**src/rtl/mac_seq_ctrl.sv**
```systemverilog
// Sequences one MAC through a LEN-element dot product: clear, feed LEN joint A/B beats, drain MAC_LAT, emit result.
// Latency: LEN + MAC_LAT + 2 cycles from start to res_valid with no stalls; A/B readies stall on the opposite valid.
// Backpressure: result held in OUT until res_ready. Optional stall_cnt port is enabled by MAC_SEQ_CTRL_PERF_EN.
module mac_seq_ctrl #(
    parameter int LEN     = 8,
    parameter int MAC_LAT = 2
) (
    input  logic        clk,
    input  logic        rst_n,
    input  logic        start,
    input  logic        abort,
    output logic        busy,
    input  logic [7:0]  a_data,
    input  logic        a_valid,
    output logic        a_ready,
    input  logic [7:0]  b_data,
    input  logic        b_valid,
    output logic        b_ready,
    output logic        mac_clr,
    output logic        mac_en,
    output logic [7:0]  mac_a,
    output logic [7:0]  mac_b,
    input  logic [23:0] mac_cout,
    output logic [23:0] res_data,
    output logic        res_valid,
    input  logic        res_ready
`ifdef MAC_SEQ_CTRL_PERF_EN
    ,
    output logic [15:0] stall_cnt
`endif
);

    localparam logic [2:0] S_IDLE  = 3'd0;
    localparam logic [2:0] S_CLR   = 3'd1;
    localparam logic [2:0] S_RUN   = 3'd2;
    localparam logic [2:0] S_DRAIN = 3'd3;
    localparam logic [2:0] S_OUT   = 3'd4;

    localparam int BW = (LEN > 1) ? $clog2(LEN + 1) : 1;

    logic [2:0]    state, state_nxt;
    logic [BW-1:0] beat_cnt;
    logic [3:0]    drain_cnt;
    logic          beat_fire, last_beat, drain_done, abort_hit;

    assign busy       = (state != S_IDLE);
    assign a_ready    = (state == S_RUN) && b_valid;
    assign b_ready    = (state == S_RUN) && a_valid;
    assign beat_fire  = (state == S_RUN) && a_valid && b_valid;
    assign last_beat  = (beat_cnt == BW'(LEN - 1));
    assign abort_hit  = abort && (state != S_IDLE);
    // The first DRAIN cycle carries the final mac_en pulse, so the count starts after it.
    assign drain_done = (state == S_DRAIN) && (drain_cnt == 4'(MAC_LAT));

    always_comb begin
        state_nxt = state;
        case (state)
            S_IDLE:  if (start && !abort) state_nxt = S_CLR;
            S_CLR:   state_nxt = S_RUN;
            S_RUN:   if (beat_fire && last_beat) state_nxt = S_DRAIN;
            S_DRAIN: if (drain_done) state_nxt = S_OUT;
            S_OUT:   if (res_ready) state_nxt = start ? S_CLR : S_IDLE;
            default: state_nxt = S_IDLE;
        endcase
        if (abort_hit) state_nxt = S_IDLE;
    end

    always_ff @(posedge clk or negedge rst_n) begin
        if (!rst_n) begin
            state     <= S_IDLE;
            beat_cnt  <= '0;
            drain_cnt <= '0;
            mac_clr   <= 1'b0;
            mac_en    <= 1'b0;
            mac_a     <= '0;
            mac_b     <= '0;
            res_data  <= '0;
            res_valid <= 1'b0;
        end else begin
            state   <= state_nxt;
            mac_clr <= (state_nxt == S_CLR) || abort_hit;
            mac_en  <= beat_fire && !abort_hit;
            mac_a   <= (beat_fire && !abort_hit) ? a_data : 8'd0;
            mac_b   <= (beat_fire && !abort_hit) ? b_data : 8'd0;

            if (state == S_CLR) begin
                beat_cnt  <= '0;
                drain_cnt <= '0;
            end else begin
                if (beat_fire) beat_cnt <= beat_cnt + BW'(1);
                if (state == S_DRAIN) drain_cnt <= drain_cnt + 4'd1;
            end

            if (drain_done) res_data <= mac_cout;

            if (abort_hit)
                res_valid <= 1'b0;
            else if (drain_done)
                res_valid <= 1'b1;
            else if ((state == S_OUT) && res_ready)
                res_valid <= 1'b0;
        end
    end

`ifdef MAC_SEQ_CTRL_PERF_EN
    always_ff @(posedge clk or negedge rst_n) begin
        if (!rst_n)
            stall_cnt <= '0;
        else if (state == S_CLR)
            stall_cnt <= '0;
        else if ((state == S_RUN) && !beat_fire && (stall_cnt != 16'hFFFF))
            stall_cnt <= stall_cnt + 16'd1;
    end
`endif

endmodule

```
**config.mk**
```make
export PLATFORM = ihp-sg13g2
export DESIGN_NAME = mac_seq_ctrl
export DESIGN_NICKNAME = d
export VERILOG_FILES = /design/src/rtl/mac_seq_ctrl.sv
export SDC_FILE = /design/constraint.sdc
export NUM_CORES = 1
export LEC_CHECK = 0
export BUFFER_PORTS_ARGS = -buffer_cell sg13g2_buf_4
export CORE_MARGIN = 25
export CORE_UTILIZATION = 44
export CTS_BUF_LIST = sg13g2_buf_16
export DETAILED_ROUTE_END_ITERATION = 10
export PLACE_DENSITY = 0.82
export SYNTH_ARGS = -nofsm -noshare
export SYNTH_HDL_FRONTEND = slang
export SYNTH_SLANG_ARGS = --single-unit
```
**constraint.sdc**
```tcl
create_clock -name clk -period 0.95 [get_ports clk]
set_input_delay 0.095 -clock clk [delete_from_list [all_inputs] [get_ports clk]]
set_output_delay 0.095 -clock clk [all_outputs]
set_load 0.1 [all_outputs]
```
**ihp-sg13g2_excerpts/config.mk**
```make
# From ihp-sg13g2/config.mk (excerpt)
# A value set with ?= is a default, which the design's own settings replace.
export DONT_USE_CELLS += \
sg13g2_lgcp_1 \
sg13g2_sighold \
sg13g2_slgcp_1 \
sg13g2_dfrbp_2
export CORE_MARGIN ?= 17.5
export PLACE_DENSITY ?= 0.65
export MIN_ROUTING_LAYER    ?= Metal2
export MAX_ROUTING_LAYER    ?= Metal5
```
**ihp-sg13g2_excerpts/tech.lef**
```lef
# From ihp-sg13g2/lef/sg13g2_tech.lef (excerpt)
LAYER Metal1
  TYPE ROUTING ;
  DIRECTION HORIZONTAL ;
  PITCH 0.42 ;
  WIDTH 0.16 ;
END Metal1
LAYER Metal2
  TYPE ROUTING ;
  DIRECTION VERTICAL ;
  PITCH 0.48 ;
  WIDTH 0.20 ;
END Metal2
LAYER Metal3
  TYPE ROUTING ;
  DIRECTION HORIZONTAL ;
  PITCH 0.42 ;
  WIDTH 0.20 ;
END Metal3
LAYER Metal4
  TYPE ROUTING ;
  DIRECTION VERTICAL ;
  PITCH 0.48 ;
  WIDTH 0.20 ;
END Metal4
LAYER Metal5
  TYPE ROUTING ;
  DIRECTION HORIZONTAL ;
  PITCH 0.42 ;
  WIDTH 0.20 ;
END Metal5
# From ihp-sg13g2/lef/sg13g2_stdcell.lef (excerpt)
SITE CoreSite
  CLASS CORE ;
  SIZE 0.48 BY 3.78 ;
END CoreSite
```
**ihp-sg13g2_excerpts/setRC.tcl**
```tcl
# From ihp-sg13g2/setRC.tcl (excerpt)
# Resistance in kohm and capacitance in pF, per um of wire. Final timing uses extracted values instead.
set_layer_rc -layer Metal2 -resistance 2.53519E-03 -capacitance 1.69121E-04
set_layer_rc -layer Metal3 -resistance 1.54329E-03 -capacitance 1.82832E-04
set_layer_rc -layer Metal4 -resistance 6.31424E-04 -capacitance 1.66454E-04
set_layer_rc -layer Metal5 -resistance 6.84051E-04 -capacitance 8.57431E-05
set_wire_rc -signal -resistance 2.07259E-03 -capacitance 1.73072E-04
set_wire_rc -clock -resistance 2.48603E-03 -capacitance 1.44812E-04
```
**ihp-sg13g2_excerpts/cells.lib**
```liberty
/* Parts of the Liberty data used for synthesis and timing (excerpt, values as in the source).
   Cells: for some kinds of gate, the type with the most total area after synthesis of run 1. Some
   cells of the worst setup path after layout of run 1 are included. Some of that path's arcs have
   their delay table, in full. Other cells, attributes and tables are omitted. */
/* ihp-sg13g2/lib/sg13g2_stdcell_typ_1p20V_25C.lib */
library (sg13g2_stdcell_typ_1p20V_25C) {
  delay_model : table_lookup;
  capacitive_load_unit (1,pf);
  leakage_power_unit : "1pW";
  time_unit : "1ns";
  voltage_unit : "1V";
  nom_temperature : 25;
  nom_voltage : 1.2;
  operating_conditions (sg13g2_stdcell_typ_1p20V_25C) {
    process : 1;
    temperature : 25;
    voltage : 1.2;
  }
  lu_table_template (TIMING_DELAY_7x7ds1) {
    variable_1 : input_net_transition;
    variable_2 : total_output_net_capacitance;
  }
  cell (sg13g2_and2_1) {
    area : 9.072;
    cell_leakage_power : 137.61;
    pin (X) {
      direction : "output";
      function : "(A*B)";
      max_capacitance : 0.3;
    }
    pin (A) {
      direction : "input";
      capacitance : 0.00254256;
    }
    pin (B) {
      direction : "input";
      capacitance : 0.00253612;
    }
  }
  cell (sg13g2_dfrbpq_1) {
    area : 48.9888;
    cell_leakage_power : 510.516;
    pin (Q) {
      direction : "output";
      function : "IQ";
      max_capacitance : 0.3;
    }
    pin (CLK) {
      direction : "input";
      capacitance : 0.00276968;
    }
    pin (D) {
      direction : "input";
      capacitance : 0.00141962;
    }
    pin (RESET_B) {
      direction : "input";
      capacitance : 0.00508666;
    }
    ff (IQ,IQN) {
      clear : "RESET_B'";
      clocked_on : "CLK";
      next_state : "D";
    }
  }
  cell (sg13g2_dfrbpq_2) {
    area : 50.8032;
    pin (Q) {
      direction : "output";
      function : "IQ";
      max_capacitance : 0.6;
      timing () {
        related_pin : "CLK";
        timing_sense : non_unate;
        timing_type : rising_edge;
        cell_fall (TIMING_DELAY_7x7ds1) {
          index_1 ("0.0186, 0.0966, 0.174, 0.3294, 0.6408, 1.263, 2.5074");
          index_2 ("0.001, 0.0468, 0.078, 0.1296, 0.216, 0.36, 0.6");
          values ( \
            "0.166796, 0.229169, 0.264228, 0.321604, 0.417295, 0.576601, 0.841756", \
            "0.204373, 0.266674, 0.301771, 0.359087, 0.454836, 0.614001, 0.879566", \
            "0.229688, 0.291984, 0.327085, 0.384473, 0.480137, 0.639458, 0.904642", \
            "0.266348, 0.328652, 0.363775, 0.42114, 0.516847, 0.676008, 0.941281", \
            "0.317347, 0.379652, 0.414753, 0.472102, 0.567793, 0.727, 0.992259", \
            "0.386113, 0.448498, 0.483598, 0.540978, 0.636648, 0.795895, 1.06114", \
            "0.47277, 0.535037, 0.570129, 0.627507, 0.723248, 0.882508, 1.14765" \
          );
        }
      }
    }
    pin (CLK) {
      direction : "input";
      capacitance : 0.00277906;
    }
    pin (D) {
      direction : "input";
      capacitance : 0.00142328;
    }
    pin (RESET_B) {
      direction : "input";
      capacitance : 0.00513072;
    }
    ff (IQ,IQN) {
      clear : "RESET_B'";
      clocked_on : "CLK";
      next_state : "D";
    }
  }
  cell (sg13g2_mux2_1) {
    area : 18.144;
    cell_leakage_power : 246.339;
    pin (X) {
      direction : "output";
      function : "(!S*A0)+(S*A1)";
      max_capacitance : 0.3;
    }
    pin (A0) {
      direction : "input";
      capacitance : 0.00278055;
    }
    pin (A1) {
      direction : "input";
      capacitance : 0.00288461;
    }
    pin (S) {
      direction : "input";
      capacitance : 0.00505031;
    }
  }
  cell (sg13g2_nand4_1) {
    area : 10.8864;
    pin (Y) {
      direction : "output";
      function : "!(A*B*C*D)";
      max_capacitance : 0.3;
      timing () {
        related_pin : "A";
        timing_sense : negative_unate;
        timing_type : combinational;
        cell_fall (TIMING_DELAY_7x7ds1) {
          index_1 ("0.0186, 0.0966, 0.174, 0.3294, 0.6408, 1.263, 2.5074");
          index_2 ("0.001, 0.0234, 0.039, 0.0648, 0.108, 0.18, 0.3");
          values ( \
            "0.0571422, 0.23621, 0.358715, 0.560983, 0.899797, 1.46363, 2.40448", \
            "0.0832838, 0.269501, 0.392465, 0.595222, 0.934148, 1.49842, 2.43911", \
            "0.101703, 0.302745, 0.426483, 0.629321, 0.968394, 1.53301, 2.47339", \
            "0.128065, 0.362824, 0.492718, 0.69756, 1.03638, 1.60097, 2.54196", \
            "0.166688, 0.458366, 0.607765, 0.829731, 1.17673, 1.74079, 2.68016", \
            "0.222943, 0.598115, 0.783269, 1.04512, 1.43144, 2.02012, 2.9652", \
            "0.306275, 0.798252, 1.03454, 1.36326, 1.83016, 2.50546, 3.51282" \
          );
        }
      }
    }
    pin (A) {
      direction : "input";
      capacitance : 0.00287103;
    }
    pin (B) {
      direction : "input";
      capacitance : 0.00301034;
    }
    pin (C) {
      direction : "input";
      capacitance : 0.00302907;
    }
    pin (D) {
      direction : "input";
      capacitance : 0.00299934;
    }
  }
  cell (sg13g2_nor3_2) {
    area : 16.3296;
    pin (Y) {
      direction : "output";
      function : "!(A+B+C)";
      max_capacitance : 0.6;
      timing () {
        related_pin : "C";
        timing_sense : negative_unate;
        timing_type : combinational;
        cell_rise (TIMING_DELAY_7x7ds1) {
          index_1 ("0.0186, 0.0966, 0.174, 0.3294, 0.6408, 1.263, 2.5074");
          index_2 ("0.001, 0.0468, 0.078, 0.1296, 0.216, 0.36, 0.6");
          values ( \
            "0.0462979, 0.253526, 0.390759, 0.617562, 0.997037, 1.62928, 2.68308", \
            "0.0695274, 0.282839, 0.420789, 0.648393, 1.02916, 1.66096, 2.71514", \
            "0.0837911, 0.313448, 0.451341, 0.678827, 1.05892, 1.69223, 2.74592", \
            "0.103388, 0.372808, 0.514885, 0.74282, 1.1224, 1.75539, 2.80949", \
            "0.131708, 0.469908, 0.631673, 0.872589, 1.25616, 1.88833, 2.94145", \
            "0.171893, 0.606864, 0.806901, 1.08925, 1.50625, 2.1514, 3.20189", \
            "0.229713, 0.794729, 1.05377, 1.40776, 1.91268, 2.63493, 3.73142" \
          );
        }
      }
    }
    pin (A) {
      direction : "input";
      capacitance : 0.00575969;
    }
    pin (B) {
      direction : "input";
      capacitance : 0.0057518;
    }
    pin (C) {
      direction : "input";
      capacitance : 0.00557185;
    }
  }
}
```
# Word level (Yosys, flattened, before mapping)
# Index checks and enable logic that the tools add are counted.
# W data, S select, Z words.
[word_totals]
regBits = 54
input_bits = 47
out_inout_bits = 46
wordCells = 51
[classes]
add_sub_neg = 2
n_eq_ne = 7
mux = 16
reduce_logical = 17
[op_table]
columns = ["operator", "count"]
rows = [
  ["$mux W4", 4],
  ["$mux W8", 2],
  ["$mux W3", 5],
  ["$pmux W3 S5", 1],
  ["$logic_and A1 B1 Y1", 9],
  ["$add A4 B1 Y4 const B", 2],
  ["$eq A3 B1 Y1 const B", 2],
  ["$eq A3 B2 Y1 const B", 2],
  ["$reduce_bool A3 Y1", 2],
  ["$eq A4 B2 Y1 const B", 1],
  ["$eq A4 B3 Y1 const B", 1],
  ["$mux W1", 4],
  ["$reduce_bool A2 Y1", 2],
  ["$eq A3 B3 Y1 const B", 1],
  ["$logic_not A3 Y1", 1],
  ["$logic_not A1 Y1", 2],
  ["$logic_or A1 B1 Y1", 1],
]

# Logic depth before layout (Yosys ltp)
# Gate-level depths: netlist of run 1.
[depth]
depth_word = 9
depth_mapped = 7
ltp_nobuf = 4

# Worst setup path after synthesis of run 1
# No wires, ideal clock.
[synth_path]
path_kind = "flip-flop to output port"
start = "reg state[0]"
end = "out b_ready"
t_arrival_ns = 1.266
required_ns = 0.855
path_slack_ns = -0.411
path_stages_with_launch = 3
path_buffers = 0
cell_sequence = "dfrbpq_1 nand2b_1 nor3_1"
[synth_via]
elab_chain_len = 2
[synth_rtl]
columns = ["item", "line", "source"]
rows = [
  ["start: declaration", "41", "logic [2:0] state, state_nxt;"],
  ["start signal: assignment", "80", "state <= state_nxt;"],
  ["$eq A3 B2 Y1", "48", "assign b_ready = (state == S_RUN) && a_valid;"],
  ["$logic_and A1 B1 Y1", "48", ""],
  ["end: declaration", "18", "output logic b_ready,"],
]
# No other way between the ends.

# Worst setup path in the final report of run 1
[layout_path]
start = "reg drain_cnt[0]"
end = "reg res_data[22]"
[layout_via]
elab_chain_len = 2
[layout_rtl]
columns = ["item", "line", "source"]
rows = [
  ["start: declaration", "43", "logic [3:0] drain_cnt;"],
  ["start signal: assignment", "91", "if (state == S_DRAIN) drain_cnt <= drain_cnt + 4'd1;"],
  ["$eq A4 B2 Y1", "53", "assign drain_done = (state == S_DRAIN) && (drain_cnt == 4'(MAC_LAT));"],
  ["$logic_and A1 B1 Y1", "53", ""],
  ["end signal: assignment", "94", "if (drain_done) res_data <= mac_cout;"],
  ["end: declaration", "24", "output logic [23:0] res_data,"],
]
# No other way between the ends.
# A chain may end at the register's enable or synchronous reset.

# The excerpt's cells in the synthesized netlist of run 1
[synth_cell_usage]
columns = ["cell_type", "count", "area_um2"]
rows = [
  ["dfrbpq_1", 54, 2645.4],
  ["mux2_1", 25, 453.6],
  ["and2_1", 18, 163.3],
  ["nor3_2", 1, 16.3],
  ["nand4_1", 1, 10.9],
  ["types not in the excerpt (22)", 65, 714.8],
  ["all cells", 164, 4004.3],
]

# Slew, load and delay along the final worst setup path of run 1
# With extracted wires. A load is pins plus wire; the timer also models wire resistance, so a delay can differ from the table's value at that load.
[layout_launch]
path_kind = "flip-flop to flip-flop"
launch_clock_arrival_ns = 0.1570
[layout_arcs]
columns = ["cell_type", "pins", "edges", "input_wire_delay_ns", "in_slew_ns", "load_cap_pF", "arc_delay_ns"]
rows = [
  ["dfrbpq_2", "CLK to Q", "rise to fall", 0.0000, 0.0236, 0.0072, 0.1777],
  ["nand2b_1", "A_N to Y", "fall to fall", 0.0000, 0.0256, 0.0093, 0.1010],
  ["nor3_2", "C to Y", "fall to rise", 0.0001, 0.0667, 0.0087, 0.0962],
  ["nand4_1", "A to Y", "rise to fall", 0.0001, 0.0943, 0.0076, 0.1376],
  ["buf_4", "A to X", "fall to fall", 0.0001, 0.1236, 0.0464, 0.1402],
  ["buf_8", "A to X", "fall to fall", 0.0012, 0.0515, 0.0521, 0.0965],
  ["mux2_1", "S to X", "fall to rise", 0.0003, 0.0346, 0.0045, 0.1332],
]
[layout_path_end]
t_arrival_ns = 1.0412
required_ns = 0.9910
path_slack_ns = -0.0502

==> impl_results.md, run 1 <==
* Static Leakage at 213 nW
* Launch instance of the worst min-delay path: a_data[5]
* Capturing point of the worst reg2reg path: res_data[22]$_DFFE_PN0P_
* Global-route wire length before repair at 13,200 µm
* Highest fanout seen on the critical path at 8
* Crit path setup slack, layout at -50.2 ps
* Instance count of the mapped netlist at 164
* Clock net sink count at 54
* Outcome: complete, but fails checks
* FF-to-FF path depth at 6
* Max H-tree Level at 3
* Max-slew headroom at the worst pin at 91.1%
* CP Data Required Time at 990 ps
* Drc violations at 0
* Data arrival, critical path at 1040 ps
* Synthesized Nets at 211
* Vias per inst at 5.27
* Final-report setup violation count at 24
* Total power density per cell area at 988 mW/mm²
* Final GP Congestion at 0.532
* Share of synthesized area occupied by flip-flops and latches at 66.1%
* Maximum clock rate at 1000 MHz
* Mean Syn Cell Area at 24.4 µm²
* Worst r2r src: drain_cnt[0]$_DFFE_PN0P_
* Number of antenna-violating nets in the routed design at 0
* Final #Nets at 354
* Number of CTS-inserted buffers at 9
* Total number of yosys warnings at 1
* Area growth from synthesis to final layout at 54.6%
* Pins over their fanout limit at 0
* Violations in the final reports: negative setup slack
* Final cell count without fillers at 312
* Worst slack, placed at -92.4 ps
* Die Wd at 145 µm
* Cell total after placement at 282
* DPL Wire Length at 7230 µm
* Buffer cell driving the clock tree root: buf_16
* Min cycle time layout at 1000 ps
* CP Capture Type: flop
* Core box area at 0.00858 mm²
* Antenna violations before repair at 0
* Std-Cell Rows at 24
* Post-synthesis sequential element count at 54
* Tapcells at 0
* Number of antenna repair diodes at 0
* Total of buffers placed on input and output ports at 92
* Origin of the worst setup path: drain_cnt[0]$_DFFE_PN0P_
* Worst IR Drop VDD at 11.2 mV
* Worst Hold Endpoint: mac_a[5]$_DFF_PN0_
* Largest buffer count on any clock path at 2
* Final setup skew at 2.37 ps
* Clock latency at the later pin of the worst-skew pair at 160 ps
* WL per Instance at 28.5 µm
* Share of the cycle needed by the critical path after routing at 105%
* Slew at the pin closest to its max-slew limit at 224 ps
* Via Count at 1,645
* Vias in the first global route at 1,766
* Unrepaired setup endpoints after global routing: true
* Worst hold path stage count at 2
* DR iter-0 viols at 95
* Worst Hold Margin at 88.4 ps
* Die height at 145 µm
* Path class of the lowest-slack min-delay path: input port to flop
* Largest net degree at the start of global routing at 9
* Detailed-router iteration count before antenna repair at 4
* Overall routing resource usage at 5.70%
* Remaining Overflow, GRT at 0
* Layout cell share with drive strength beyond 1 at 44.9%
* DRT Wirelength at 8890 µm
* Ports placed on the boundary at 93
* Slack of the worst reg-to-reg path at -50 ps
* Startpoint-to-endpoint class of the critical path: flop to flop
* Filler Cell Count at 361
* MaxCap Viol Count at 0
* Startpoint class of the critical path: flop
* Slew Limit Fails at 0
* Hold violation count in the final report at 0
* Die area at 0.0211 mm²
* Post-Synthesis Cell Area at 0.00400 mm²
* Clock-pin slew on the worst setup and hold paths at 20 ps
* CTS tree: built
* Effective utilization at floorplan at 46.7%
* Distinct cell type count of the synthesized netlist at 27
[routing by layer]
layer   vias to the layer above  routed length [µm]  global-route usage [%]
Metal1                      897                   -                       -
Metal2                      728                4930                    14.5
Metal3                       20                3860                    8.92
Metal4                        0                 103                       0
Metal5                        -                   0                       0
[cell usage in the layout (no fill, tap or decap), types with 6 or more instances in the layout]
cell type  synthesis  final
buf_4              1     93
buf_2              0     10
mux2_1            25     25
buf_8              4      8
inv_1              5     11
nor2_1             9      6
dfrbpq_1          54     50
nor3_2             1      6
buf_16             1      9
buf_1              0     27
and2_1            18     17
[cell usage after synthesis, drive strengths merged]
library cell,instances,area share (%)
a21o,1,0.32
a21oi,4,0.91
a221oi,1,0.36
a22oi,2,0.54
and2,18,4.1
and3,1,0.32
buf,6,3.9
dfrbpq,54,66
inv,5,0.68
mux2,25,11
nand2,6,1.1
nand2b,5,1.3
nand3,2,0.45
nand3b,4,1.3
nand4,1,0.27
nor2,10,1.9
nor3,7,1.8
nor4,1,0.27
o21ai,5,1.1
or3,2,0.68
xnor2,4,1.4
[where the power goes]
group	switching (mW)	internal [mW]	total, mW
Clock	0.640	1.40	2.04
Combinational	0.494	0.341	0.835
Sequential	0.0443	3.20	3.24
Total	1.18	4.94	6.11
[flip-flops by register name, indices dropped and copies added (netlist names)]
name	cells
beat_cnt	4
drain_cnt	4
mac_a	8
mac_b	8
mac_clr	1
mac_en	1
res_data	24
res_valid	1
state	3
[kinds of logic after synthesis]
logic type,after synthesis,share of synthesized area (%)
compound gates,13,3.26
xor+xnor,4,1.45
buf+inv,11,4.53
flops,54,66.1
mux,25,11.3
simple gates,57,13.4
[per-stage QoR]
stage	power, mW	setup TNS (ps)	util [%]	cell area, µm²
3_5_place_dp	4.04	-1890	64.1	5500
4_1_cts	6.12	-844	70.3	6030
2_1_floorplan	3.71	-1930	-	4060
3_3_place_gp	4.03	-167	64.1	5500
5_1_grt	6.30	-1990	72.1	6190
6_report	6.11	-957	72.1	6190
[cell type report]
class	instances	area, µm²	share of cell area (%)
clock buffers	9	408	6.60
clock inverters	7	38.1	0.616
inverters	5	29.0	0.469
multi-input cells	99	1240	20.0
flip-flops and latches	54	2650	42.9
repair buffers	138	1830	29.5
[critical path: stages (launching register included)]
cell	delay [ps]
dfrbpq_2	180
nand2b_1	100
nor3_2	100
nand4_1	140
buf_4	140
buf_8	100
mux2_1	130
[repair_timing]
| item | in CTS | in global routing |
|---|---|---|
| pin swaps | 2 | 8 |
| gates cloned | 0 | 0 |
| hold buffers | 0 | 0 |
| resized for setup | 11 | 17 |
| setup endpoints to repair | 37 | 47 |
| setup buffers | 6 | 10 |
[worst max path at each step]
| stage | endpoint | slack [ps] | cells after the start |
|---|---|---|---|
| CTS | res_data[1]$_DFFE_PN0P_ | -50 | 6 |
| global placement | res_data[3]$_DFFE_PN0P_ | -20 | 6 |
| floorplan | mac_a[5]$_DFF_PN0_ | -120 | 7 |
| finish | res_data[22]$_DFFE_PN0P_ | -50 | 6 |
| global route | res_data[22]$_DFFE_PN0P_ | -90 | 6 |
| detailed placement | res_data[3]$_DFFE_PN0P_ | -90 | 6 |
(Power assumes the default switching activity.)
==> run 2: changes to the inputs <==
--- a/config.mk
+++ b/config.mk
@@ -10,7 +10,9 @@
 export CORE_UTILIZATION = 44
 export CTS_BUF_LIST = sg13g2_buf_16
 export DETAILED_ROUTE_END_ITERATION = 10
+export GPL_TIMING_DRIVEN = 0
 export PLACE_DENSITY = 0.82
+export RECOVER_POWER = 25
 export SYNTH_ARGS = -nofsm -noshare
 export SYNTH_HDL_FRONTEND = slang
 export SYNTH_SLANG_ARGS = --single-unit
==> impl_results.md, run 2 (same netlist as run 1, synthesis figures left out) <==
* Die area at 0.0211 mm²
* Detailed-router iteration count before antenna repair at 4
* Vias per inst at 5.42
* CP Capture Type: flop
* FF-to-FF path depth at 8
* Area growth from synthesis to final layout at 57.7%
* MaxCap Viol Count at 0
* Cell total after placement at 270
* Vias in the first global route at 1,835
* Startpoint class of the critical path: flop
* Largest register by flop count: res_data
* Worst IR Drop VDD at 27.9 mV
* DRT Wirelength at 9300 µm
* Net Switching at 1.20 mW
* Share of power burned in the clock network at 32.9%
* Final #Nets at 351
* Tapcells at 0
* CP Data Required Time at 990 ps
* Max-slew headroom at the worst pin at 91.0%
* Worst r2r src: drain_cnt[0]$_DFFE_PN0P_
* Capturing point of the worst reg2reg path: res_data[9]$_DFFE_PN0P_
* Drc violations at 0
* Slew Limit Fails at 0
* Hold-fix buffers at CTS at 0
* Core box area at 0.00858 mm²
* Combinational share of power at 14.5%
* Switch share at 19.4%
* Overall routing resource usage at 6.27%
* Antenna violations before repair at 0
* Origin of the worst setup path: drain_cnt[0]$_DFFE_PN0P_
* Data arrival, critical path at 1180 ps
* Unrepaired setup endpoints after global routing: true
* Largest net degree at the start of global routing at 9
* Number of flip-flops under the largest register name at 24
* Buffer cell driving the clock tree root: buf_16
* Number of antenna repair diodes at 0
* Final setup skew at 1.07 ps
* Final GP Congestion at 0.531
* Maximum clock rate at 873 MHz
* DPL Wire Length at 7170 µm
* Share of the cycle needed by the critical path after routing at 121%
* Crit path setup slack, layout at -195 ps
* Remaining Overflow, GRT at 0
* CTS tree: built
* Clock-pin slew on the worst setup and hold paths at 20 ps
* Worst Hold Margin at 87.2 ps
* Ports placed on the boundary at 93
* Global-route wire length before repair at 14,300 µm
* Outcome: complete, but fails checks
* Total routed wire length on the Metal2 layer at 5100 µm
* Std-Cell Rows at 24
* Non-Filler Cell Area, Final at 0.00632 mm²
* Length of routed Metal3 wiring at 3910 µm
* CP Capture Point: res_data[9]$_DFFE_PN0P_
* Slack of the worst reg-to-reg path at -200 ps
* Total of buffers placed on input and output ports at 92
* Startpoint-to-endpoint class of the critical path: flop to flop
* Pins over their fanout limit at 0
* Number of antenna-violating nets in the routed design at 0
* Placed cell area at 0.00550 mm²
* Min cycle time layout at 1150 ps
* Clock latency at the later pin of the worst-skew pair at 160 ps
* Effective utilization at floorplan at 46.7%
* Via Count at 1,676
* Internal portion of total power at 4.99 mW
* Violations in the final reports: negative setup slack
* Static Leakage at 211 nW
* Clock net sink count at 54
* Path class of the lowest-slack min-delay path: input port to flop
* Most frequent standard cell in the layout excluding fill and tap cells: buf_4
* Layout cell share with drive strength beyond 1 at 43.0%
* Highest fanout seen on the critical path at 8
* Die Wd at 145 µm
* Die height at 145 µm
* Routed length on Metal4 at 298 µm
* Max H-tree Level at 3
* Biggest registers after layout: res_data: 24 flops, mac_a: 8 flops, mac_b: 8 flops
* Total power density per cell area at 979 mW/mm²
* WL per Instance at 30.1 µm
* Largest buffer count on any clock path at 2
* Final cell count without fillers at 309
* Highest-count cells in the layout ignoring fill and taps: buf_4, dfrbpq_1, buf_1
* Slew at the pin closest to its max-slew limit at 225 ps
* Number of CTS-inserted buffers at 9
* DR iter-0 viols at 109
* Final-report setup violation count at 37
* Hold violation count in the final report at 0
* Pwr Total at 6.18 mW
* Sequential share of power at 52.6%
## run 2: what timing repair did
item                       4_1_cts  5_1_grt
gates resized for setup         31        9
pin swaps                        8        6
setup endpoints to repair       55       54
setup buffers                   26        5
hold endpoints to repair         0        0
## run 2: cell type report
cell class / instances / area, µm²
Multi-Input combinational cell: 99 / 1220
Clock inverter: 7 / 38.1
Inverter: 5 / 27.2
Sequential cell: 54 / 2650
Fill cell: 349 / 2260
Buffer: 4 / 160
Clock buffer: 9 / 408
Timing Repair Buffer: 131 / 1810
## run 2: critical path, cell delays in order, from the launching register on
cell,delay (ps)
dfrbpq_2,180
nand2b_2,110
nor3_2,80
buf_1,90
nand4_1,150
buf_8,130
buf_16,80
buf_16,70
mux2_1,130
## run 2: per-layer routing
| layer | vias to the layer above | share of wire [%] | track usage, % |
|---|---|---|---|
| Metal5 | - | 0 | 0 |
| Metal1 | 887 | - | - |
| Metal2 | 754 | 55 | 16.6 |
| Metal3 | 35 | 42 | 9.31 |
| Metal4 | 0 | 3.2 | 0 |
## run 2: power by group through the flow
| stage | logic (mW) | clock network [mW] | registers [mW] |
|---|---|---|---|
| after floorplan | 0.206 | 0 | 3.51 |
| after global placement | 0.716 | 0 | 3.27 |
| after detailed placement | 0.735 | 0 | 3.27 |
| after CTS | 0.834 | 2.08 | 3.25 |
| after global routing | 0.953 | 2.17 | 3.26 |
| final | 0.897 | 2.04 | 3.25 |
## run 2: how the worst min path moves through the flow
| stage | from | end | cells past startpoint |
|---|---|---|---|
| finish | b_data[3] | mac_b[3]$_DFF_PN0_ | 2 |
| global route | b_data[3] | mac_b[3]$_DFF_PN0_ | 2 |
| CTS | b_data[3] | mac_b[3]$_DFF_PN0_ | 2 |
| detailed placement | b_data[3] | mac_b[3]$_DFF_PN0_ | 2 |
| global placement | b_data[1] | mac_b[1]$_DFF_PN0_ | 2 |
| floorplan | abort | state[2]$_DFF_PN0_ | 1 |
## run 2: stage by stage
step / worst slack, ps / util (%) / TNS [ps]
floorplan: -124 / - / -1930
global placement: -159 / 62.9 / -4000
detailed placement: -499 / 64.1 / -14400
CTS: -159 / 73.6 / -4170
global route: -242 / 73.6 / -6850
finish: -195 / 73.6 / -4680
==> run 3: changes to the inputs <==
--- a/config.mk
+++ b/config.mk
@@ -6,6 +6,7 @@
 export NUM_CORES = 1
 export LEC_CHECK = 0
 export BUFFER_PORTS_ARGS = -buffer_cell sg13g2_buf_4
+export CORE_ASPECT_RATIO = 1.75
 export CORE_MARGIN = 25
 export CORE_UTILIZATION = 44
 export CTS_BUF_LIST = sg13g2_buf_16
==> impl_results.md, run 3 (same netlist as run 1, synthesis figures left out) <==
* Total routed wire length on the Metal2 layer at 6420 µm
* Accumulated negative setup slack at -4740 ps
* Switch share at 19.7%
* Maximum clock rate at 876 MHz
* Via Count at 1,758
* Vias in the first global route at 1,810
* Number of flip-flops under the largest register name at 24
* CTS tree: built
* Internal portion of total power at 4.97 mW
* Net Switching at 1.22 mW
* Share of the cycle needed by the critical path after routing at 120%
* Effective utilization at floorplan at 44.9%
* Length of routed Metal3 wiring at 3300 µm
* Share of power burned in the clock network at 33.2%
* Highest fanout seen on the critical path at 8
* Startpoint class of the critical path: flop
* Final GP Congestion at 0.504
* Outcome: complete, but fails checks
* Max-slew headroom at the worst pin at 89.9%
* Vias per inst at 5.53
* Static Leakage at 224 nW
* Crit path setup slack, layout at -191 ps
* DR iter-0 viols at 92
* FF-to-FF path depth at 8
* Top layer in use: Metal5
* Die Wd at 122 µm
* Std-Cell Rows at 33
* Remaining Overflow, GRT at 0
* Number of antenna-violating nets in the routed design at 0
* Drc violations at 0
* Origin of the worst setup path: drain_cnt[0]$_DFFE_PN0P_
* Largest buffer count on any clock path at 2
* Number of antenna repair diodes at 0
* Data arrival, critical path at 1180 ps
* Overall routing resource usage at 6.45%
* Largest register by flop count: res_data
* CP Data Required Time at 990 ps
* Clock latency at the later pin of the worst-skew pair at 160 ps
* Final-report setup violation count at 37
* Tapcells at 0
* Hold violation count in the final report at 0
* Area growth from synthesis to final layout at 61.3%
* DPL Wire Length at 7420 µm
* Slew Limit Fails at 0
* Buffer cell driving the clock tree root: buf_16
* Path class of the lowest-slack min-delay path: input port to flop
* Layout cell share with drive strength beyond 1 at 43.4%
* Max H-tree Level at 3
* Min cycle time layout at 1140 ps
* Worst IR Drop VDD at 5.46 mV
* Highest-count cells in the layout ignoring fill and taps: buf_4, dfrbpq_1, buf_1
* WL per Instance at 31.0 µm
* Final setup skew at 3.75 ps
* Clock-pin slew on the worst setup and hold paths at 20 ps
* Die area at 0.0215 mm²
* Clock net sink count at 54
* Sequential share of power at 52.5%
* Antenna violations before repair at 0
* Unrepaired setup endpoints after global routing: true
* Worst r2r src: drain_cnt[0]$_DFFE_PN0P_
* Startpoint-to-endpoint class of the critical path: flop to flop
* CP Capture Point: res_data[15]$_DFFE_PN0P_
* Combinational share of power at 14.3%
* Final #Nets at 360
* Number of CTS-inserted buffers at 9
* MaxCap Viol Count at 0
* Capturing point of the worst reg2reg path: res_data[15]$_DFFE_PN0P_
* Detailed-router iteration count before antenna repair at 4
* Largest net degree at the start of global routing at 9
* Filler Cell Count at 366
* Slew at the pin closest to its max-slew limit at 254 ps
* Biggest registers after layout: res_data: 24 flops, mac_a: 8 flops, mac_b: 8 flops
* Pins over their fanout limit at 0
* Global-route wire length before repair at 14,300 µm
* CP Capture Type: flop
* Worst Hold Margin at 84.7 ps
* Violations in the final reports: negative setup slack
* Die height at 176 µm
* Routed length on Metal4 at 139 µm
* DRT Wirelength at 9860 µm
* Total of buffers placed on input and output ports at 92
* Ports placed on the boundary at 93
* Core box area at 0.00892 mm²
* Most frequent standard cell in the layout excluding fill and tap cells: buf_4
* Total power density per cell area at 959 mW/mm²
* Slack of the worst reg-to-reg path at -190 ps
-- run 3: cell count changes in the layout (fill, tap and decap cells not counted), sizes merged --
| cell | previous run | this run |
|---|---|---|
| dlygate4sd2 | 1 | 0 |
| buf | 143 | 153 |
-- run 3: final cells by class --
cell class	count	area [µm²]	area share, %
flip-flops and latches	54	2650	41.1
repair buffers	139	1930	29.9
multi-input cells	99	1230	19.0
clock buffers	9	408	6.32
plain buffers	5	174	2.70
clock inverters	7	38.1	0.590
inverters	5	29.0	0.449
-- run 3: worst max-delay path: stages (launching register included) --
cell and delay, ps:
dfrbpq_2 180, nand2b_2 110, nor3_2 80, buf_1 90
nand4_1 120, buf_4 140, buf_16 80, buf_16 70
mux2_1 140
-- run 3: power groups by stage --
| stage | logic, mW | registers [mW] | clock network [mW] |
|---|---|---|---|
| 6_report | 0.887 | 3.25 | 2.06 |
| 5_1_grt | 0.939 | 3.26 | 2.16 |
| 4_1_cts | 0.853 | 3.25 | 2.08 |
| 3_5_place_dp | 0.735 | 3.28 | 0 |
| 3_3_place_gp | 0.715 | 3.27 | 0 |
| 2_1_floorplan | 0.206 | 3.51 | 0 |
-- run 3: through the flow --
step                      power (mW)  instance area (µm²)  setup slack, ps  util, %  std cells
final                           6.19                 6460             -191     72.4        318
after global routing            6.36                 6460             -263     72.4        318
after CTS                       6.18                 6410             -172     71.9        315
after detailed placement        4.01                 5500             -476     61.7        270
after floorplan                 3.71                 4060             -124        -        164
after global placement          3.99                 5400             -160     60.5        256
-- run 3: worst min-delay path by stage --
stage	endpoint	slack (ps)	cells past startpoint	start
after floorplan	state[2]$_DFF_PN0_	150	1	abort
after CTS	mac_b[4]$_DFF_PN0_	70	2	b_data[4]
after detailed placement	mac_a[2]$_DFF_PN0_	250	2	a_data[2]
final	mac_b[0]$_DFF_PN0_	80	2	b_data[0]
after global routing	mac_b[4]$_DFF_PN0_	70	2	b_data[4]
after global placement	mac_b[5]$_DFF_PN0_	250	2	b_data[5]
-- run 3: timing repair --
item	in CTS	in global routing
setup endpoints to repair	55	54
resized for setup	36	9
pin swaps	9	12
hold buffers	0	0
setup buffers	30	8
-- run 3: routing by layer --
metal   up-vias  global-route usage (%)
Metal1      908                       -
Metal2      815                    19.5
Metal3       33                    7.57
Metal4        2                       0
Metal5        -                       0
